## src/rtl/boot_sequencer.sv

```systemverilog
// Boot sequencer: releases NUM_STAGES reset domains one at a time, each followed by an ack wait and a guard gap.
// Optional ack timeout is enabled by defining BOOT_SEQ_ACK_TIMEOUT_EN.
module boot_sequencer #(
  parameter int unsigned NUM_STAGES  = 4,
  parameter int unsigned GAP_CYCLES  = 8,
  parameter int unsigned ACK_TIMEOUT = 256,
  localparam int unsigned IW = (NUM_STAGES > 1) ? $clog2(NUM_STAGES) : 1
) (
  input  logic                  clk_i,
  input  logic                  srst_i,
  input  logic                  enable_i,
  input  logic [NUM_STAGES-1:0] stage_ack_i,
  output logic [NUM_STAGES-1:0] stage_rst_no,
  output logic [IW-1:0]         stage_idx_o,
  output logic                  busy_o,
  output logic                  done_o,
  output logic                  error_o
);

  localparam int unsigned GW = (GAP_CYCLES > 0) ? $clog2(GAP_CYCLES + 1) : 1;
  localparam logic [GW-1:0] GAP_LAST = GW'((GAP_CYCLES == 0) ? 0 : GAP_CYCLES - 1);
  localparam logic [IW-1:0] LAST_IDX = IW'(NUM_STAGES - 1);

  typedef enum logic [2:0] {
    S_IDLE,
    S_RELEASE,
    S_WAIT_ACK,
    S_GAP,
    S_DONE,
    S_ERROR
  } state_e;

  state_e                state_q, state_d;
  logic [IW-1:0]         idx_q, idx_d;
  logic [NUM_STAGES-1:0] rst_n_q, rst_n_d;
  logic [GW-1:0]         gap_q, gap_d;
  logic                  busy_q, busy_d;
  logic                  done_q, done_d;
  logic                  gap_exit;

`ifdef BOOT_SEQ_ACK_TIMEOUT_EN
  localparam int unsigned TW = $clog2(ACK_TIMEOUT + 1);
  localparam logic [TW-1:0] TO_LAST = TW'(ACK_TIMEOUT - 1);
  logic [TW-1:0] to_q, to_d;
  logic          error_q, error_d;
`endif

  always_comb begin
    state_d  = state_q;
    idx_d    = idx_q;
    rst_n_d  = rst_n_q;
    gap_d    = gap_q;
    busy_d   = busy_q;
    done_d   = done_q;
    gap_exit = 1'b0;
`ifdef BOOT_SEQ_ACK_TIMEOUT_EN
    to_d     = to_q;
    error_d  = error_q;
`endif
    if (!enable_i) begin
      // Abort: every domain goes back into reset together.
      state_d = S_IDLE;
      idx_d   = '0;
      rst_n_d = '0;
      gap_d   = '0;
      busy_d  = 1'b0;
      done_d  = 1'b0;
`ifdef BOOT_SEQ_ACK_TIMEOUT_EN
      to_d    = '0;
      error_d = 1'b0;
`endif
    end else begin
      case (state_q)
        S_IDLE: state_d = S_RELEASE;
        S_RELEASE: begin
          rst_n_d[idx_q] = 1'b1;
          busy_d         = 1'b1;
          state_d        = S_WAIT_ACK;
`ifdef BOOT_SEQ_ACK_TIMEOUT_EN
          to_d           = '0;
`endif
        end
        S_WAIT_ACK: begin
          if (stage_ack_i[idx_q]) begin
            gap_d = '0;
            if (GAP_CYCLES == 0) gap_exit = 1'b1;
            else                 state_d  = S_GAP;
          end
`ifdef BOOT_SEQ_ACK_TIMEOUT_EN
          else if (to_q == TO_LAST) begin
            state_d = S_ERROR;
            rst_n_d = '0;
            busy_d  = 1'b0;
            error_d = 1'b1;
          end else begin
            to_d = to_q + 1'b1;
          end
`endif
        end
        S_GAP: begin
          if (gap_q == GAP_LAST) gap_exit = 1'b1;
          else                   gap_d    = gap_q + 1'b1;
        end
        default: ;
      endcase

      if (gap_exit) begin
        if (idx_q == LAST_IDX) begin
          state_d = S_DONE;
          rst_n_d = '1;
          busy_d  = 1'b0;
          done_d  = 1'b1;
        end else begin
          idx_d   = idx_q + 1'b1;
          state_d = S_RELEASE;
        end
      end
    end
  end

  always_ff @(posedge clk_i) begin
    if (srst_i) begin
      state_q <= S_IDLE;
      idx_q   <= '0;
      rst_n_q <= '0;
      gap_q   <= '0;
      busy_q  <= 1'b0;
      done_q  <= 1'b0;
    end else begin
      state_q <= state_d;
      idx_q   <= idx_d;
      rst_n_q <= rst_n_d;
      gap_q   <= gap_d;
      busy_q  <= busy_d;
      done_q  <= done_d;
    end
  end

`ifdef BOOT_SEQ_ACK_TIMEOUT_EN
  always_ff @(posedge clk_i) begin
    if (srst_i) begin
      to_q    <= '0;
      error_q <= 1'b0;
    end else begin
      to_q    <= to_d;
      error_q <= error_d;
    end
  end

  assign error_o = error_q;
`else
  assign error_o = 1'b0;
`endif

  assign stage_rst_no = rst_n_q;
  assign stage_idx_o  = idx_q;
  assign busy_o       = busy_q;
  assign done_o       = done_q;

endmodule

```

## config.mk

```make
export PLATFORM = ihp-sg13g2
export DESIGN_NAME = boot_sequencer
export DESIGN_NICKNAME = d
export VERILOG_FILES = /design/src/rtl/boot_sequencer.sv
export SDC_FILE = /design/constraint.sdc
export NUM_CORES = 1
export LEC_CHECK = 0
export ABC_AREA = 1
export BUFFER_PORTS_ARGS = -buffer_cell sg13g2_buf_2
export CAP_MARGIN = 15
export CORE_AREA = 20 20 83 86
export CTS_CLUSTER_SIZE = 4
export DETAILED_ROUTE_END_ITERATION = 10
export DIE_AREA = 0 0 103 106
export HOLD_SLACK_MARGIN = 0.12
export PLACE_DENSITY = 0.58
export SLEW_MARGIN = 10
export SYNTH_ARGS = -nofsm -noshare
export SYNTH_HDL_FRONTEND = slang
export SYNTH_SLANG_ARGS = --single-unit
```

## constraint.sdc

```tcl
create_clock -name clk_i -period 1 [get_ports clk_i]
set_input_delay 0 -clock clk_i [delete_from_list [all_inputs] [get_ports clk_i]]
set_output_delay 0 -clock clk_i [all_outputs]
set_load 0.05 [all_outputs]
```

==> metrics.txt <==
# TYPE chip_impl_metric gauge
chip_impl_info{name="mostFrequentLayoutCells",value="sg13g2_buf_2, sg13g2_buf_1, sg13g2_tiehi"} 1
chip_impl_metric{name="finalWeightedCongestion",unit=""} 0.480
chip_impl_info{name="layout_commonest_cell",value="sg13g2_buf_2"} 1
chip_impl_metric{name="clock_input_transition_at_the_sequential_cells_of_the_worst_setup_and_hold_paths",unit="ns"} 0.05
chip_impl_metric{name="clock-sinks",unit=""} 15
chip_impl_metric{name="layout.nets",unit=""} 149
chip_impl_metric{name="nFillCells",unit=""} 238
chip_impl_metric{name="cts-buffers-inserted",unit=""} 5
chip_impl_info{name="worstSetupStartpointType",value="flip-flop"} 1
chip_impl_metric{name="drt.antenna.violating_nets",unit=""} 0
chip_impl_metric{name="area.growth.synth_to_final",unit="%"} 31.3
chip_impl_metric{name="power_per_cell_area",unit="nW/um^2"} 622
chip_impl_metric{name="cp_num_cells",unit=""} 8
chip_impl_metric{name="detail_route.wirelength",unit="mm"} 2.68
chip_impl_info{name="clock_tree_root_driver_cell",value="sg13g2_buf_2"} 1
chip_impl_metric{name="grt_start_max_net_pins",unit=""} 9
chip_impl_metric{name="post_cts_hold_buffer_count",unit=""} 2
chip_impl_metric{name="design.core.area",unit="um^2"} 3770
chip_impl_metric{name="worst_clock_skew",unit="ns"} 0.00801
chip_impl_metric{name="timing.final.ws_setup",unit="ns"} -0.00223
chip_impl_metric{name="nWellTaps",unit=""} 0
chip_impl_metric{name="synthesis.area",unit="um^2"} 1410
chip_impl_metric{name="post_drt_wl_per_cell",unit="um"} 18.7
chip_impl_metric{name="die_w",unit="um"} 103
chip_impl_metric{name="min_period",unit="ns"} 1.00
chip_impl_info{name="r2r-end",value="state_q[1]$_SDFFE_PP0P_"} 1
chip_impl_metric{name="floorplan.initialDensity",unit=""} 0.375
chip_impl_metric{name="num_rows",unit=""} 16
chip_impl_metric{name="synth.lib_cells_used.distinct",unit=""} 21
chip_impl_info{name="rsz0062_at_grt",value="true"} 1
chip_impl_info{name="timing.rr.start",value="state_q[0]$_SDFFE_PP0P_"} 1
chip_impl_metric{name="normalized_max_slew_margin",unit=""} 0.908
chip_impl_metric{name="synthMuxAreaShare",unit=""} 0
chip_impl_metric{name="data_arrival_at_the_endpoint_of_the_critical_path",unit="ns"} 1.06
chip_impl_info{name="yosys_most_used_dff",value="sg13g2_dfrbpq_1"} 1
chip_impl_metric{name="timing.reg2reg.worst_path_depth",unit=""} 8
chip_impl_metric{name="syn-mean-instance-area",unit="um^2"} 15.4
chip_impl_metric{name="clock.fmax",unit="MHz"} 998
chip_impl_metric{name="fp.dieH",unit="um"} 106
chip_impl_info{name="violations_in_the_final_reports",value="setup timing"} 1
chip_impl_info{name="top_delay_family_on_crit_path",value="simple AND/OR/NAND/NOR gates"} 1
chip_impl_metric{name="cap_viol_max_count",unit=""} 0
chip_impl_metric{name="drive_gt1_frac",unit=""} 0.280
chip_impl_metric{name="grt_first_pass_wirelength",unit="mm"} 4.22
chip_impl_metric{name="setup_viol",unit=""} 1
chip_impl_metric{name="place.detailed.hpwl",unit="mm"} 2.02
chip_impl_metric{name="multi_input_area",unit="um^2"} 601
chip_impl_metric{name="clockBufferDepth",unit=""} 2
chip_impl_metric{name="vias_in_the_first_global_route",unit=""} 690
chip_impl_metric{name="grt.overflow.total",unit=""} 0
chip_impl_info{name="crit_slowest_cell",value="sg13g2_dfrbpq_1"} 1
chip_impl_metric{name="power.leakage",unit="nW"} 125
chip_impl_metric{name="final_report_max_slew_violation_count",unit=""} 0
chip_impl_metric{name="worstPathMaxFanout",unit=""} 3
chip_impl_info{name="min_path_type",value="in2reg"} 1
chip_impl_metric{name="yosys_register_bits",unit=""} 15
chip_impl_metric{name="fin_util",unit=""} 0.492
chip_impl_metric{name="antenna-diode-count",unit=""} 0
chip_impl_metric{name="port_buffers",unit=""} 14
chip_impl_metric{name="vias",unit=""} 702
chip_impl_metric{name="synth-compound-area-share",unit=""} 0.145
chip_impl_metric{name="grt_use_total",unit=""} 0.0378
chip_impl_info{name="synth_comb_area_leader",value="simple AND/OR/NAND/NOR gates"} 1
chip_impl_metric{name="i_o_pin_cnt",unit=""} 16
chip_impl_metric{name="htree_levels",unit=""} 2
chip_impl_info{name="whs_endpoint",value="busy_o$_SDFF_PP0_"} 1
chip_impl_metric{name="post_synth_inst_count",unit=""} 92
chip_impl_metric{name="worst_skew_pair.late_latency",unit="ns"} 0.19
chip_impl_metric{name="place_area",unit="um^2"} 1700
chip_impl_metric{name="yosysSeqAreaShare",unit=""} 0.520
chip_impl_metric{name="yosys_warnings",unit=""} 1
chip_impl_metric{name="fanout_violations",unit=""} 0
chip_impl_metric{name="seq_area",unit="um^2"} 740
chip_impl_info{name="hold_path_startpoint",value="enable_i"} 1
chip_impl_metric{name="drtIter0Drc",unit=""} 59
chip_impl_metric{name="stdcell_area",unit="um^2"} 1860
chip_impl_metric{name="vdd.ir_drop.worst",unit="uV"} 5030
chip_impl_metric{name="whs_path_depth",unit=""} 4
chip_impl_metric{name="synth_xor_area_frac",unit=""} 0.0103
chip_impl_info{name="timing_worst_setup_path_type",value="reg2reg"} 1
chip_impl_metric{name="remaining_routing_drc_violations",unit=""} 0
chip_impl_metric{name="worst_slew_pin_slew",unit="ns"} 0.230
chip_impl_metric{name="crit_path_max_incr_delay",unit="ns"} 0.20
chip_impl_metric{name="worstPathBufferInverterCount",unit=""} 1
chip_impl_metric{name="final-hold-violation-count",unit=""} 0
chip_impl_metric{name="timing.final.crit_share",unit=""} 1.00
chip_impl_metric{name="crit_required",unit="ns"} 1.06
chip_impl_info{name="outcome",value="finished, violations left"} 1
chip_impl_metric{name="totalPowerFinal",unit="W"} 0.00115
chip_impl_info{name="worstSetupEndpointType",value="flip-flop"} 1
chip_impl_metric{name="antenna_found_initial",unit=""} 0
chip_impl_metric{name="post-place-ws",unit="ns"} 0.0338
chip_impl_metric{name="drt_pass1_iterations",unit=""} 4
chip_impl_metric{name="die_area",unit="um^2"} 10900
chip_impl_info{name="tritoncts",value="built"} 1
chip_impl_info{name="timing.critical_path.cells",value="inv_1, nand3_1, a21oi_2, nand2_2, nand2_2, nand2_1, nand2_1, nor2b_1"} 1
chip_impl_metric{name="synth-simple-area-share",unit=""} 0.255
chip_impl_metric{name="routed_via_density",unit=""} 4.91
chip_impl_metric{name="rrSetupSlack",unit="ns"} -0.002
-- logic make-up (layout without fill, tap and decap cells) --
logic type / Yosys count / count (layout)
xor gates and xnor gates: 1 / 1
buffers and inverters: 13 / 50
AOI/OAI and AO/OA: 19 / 19
other: 2 / 16
and+or+nand+nor: 42 / 42
DFF: 15 / 15
-- cell usage after synthesis, drive strengths merged (2+ instances only) --
library cell,instances,share of area
a21oi,18,0.14
buf,2,0.010
dfrbpq,15,0.52
inv,11,0.049
nand2,15,0.077
nand3,5,0.032
nor2,8,0.044
nor2b,6,0.039
nor3,5,0.042
-- metal layers --
metal / GRT usage / vias to the layer above / wire, um
Metal4: 0 / 0 / 64
Metal3: 0.0622 / 12 / 1200
Metal1: - / 391 / -
Metal2: 0.0933 / 299 / 1420
Metal5: 0 / - / 0
-- how the worst max path moves through the flow --
stage,startpoint,to,slack [ns]
floorplan,stage_idx_o[1]$_SDFFE_PP0P_,state_q[1]$_SDFFE_PP0P_,0.006
global placement,state_q[2]$_SDFFE_PP0P_,stage_rst_no[0]$_SDFF_PP0_,0.02
detailed placement,state_q[2]$_SDFFE_PP0P_,stage_rst_no[3]$_SDFF_PP0_,0.03
CTS,state_q[2]$_SDFFE_PP0P_,stage_rst_no[3]$_SDFF_PP0_,0.01
global route,state_q[0]$_SDFFE_PP0P_,state_q[1]$_SDFFE_PP0P_,-0.05
finish,state_q[0]$_SDFFE_PP0P_,state_q[1]$_SDFFE_PP0P_,-0.002
-- registers in the layout, indices dropped and copies added, names as in the netlist --
| signal | cells |
|---|---|
| state_q | 3 |
| gap_q | 4 |
| done_o | 1 |
| busy_o | 1 |
| stage_idx_o | 2 |
| stage_rst_no | 4 |
-- repair_timing --
item / in CTS / in global routing
endpoints found under the hold margin: 2 / 2
gates resized for setup: 0 / 8
setup buffers: 0 / 7
setup endpoints to repair: 0 / 13
-- metrics by stage --
stage	hold slack [ns]	instances	setup TNS, ns
floorplan	0.131	106	0
global placement	0.214	127	0
detailed placement	0.214	127	0
CTS	0.172	137	0
global route	0.0902	143	-0.149
finish	0.0680	143	-0.00223
-- area by class of cell --
class                   count  share of cell area
flip-flops and latches     15               0.399
multi-input cells          62               0.324
repair buffers             31               0.141
tie cells                  16              0.0626
inverters                  11              0.0391
clock buffers               7              0.0323
clock inverters             1             0.00293
-- report_power, final --
group / switching (W) / internal (W)
Combinational: 0.0000424 / 0.0000236
Sequential: 0.00000312 / 0.000817
Clock: 0.000143 / 0.000124
-- worst min-delay path, stage by stage --
cell            delay (ns)
sg13g2_buf_2          0.06
sg13g2_nor2b_1        0.09
sg13g2_o21ai_1        0.04
sg13g2_nor2_1         0.03
Power figures use the tool's default switching activity.
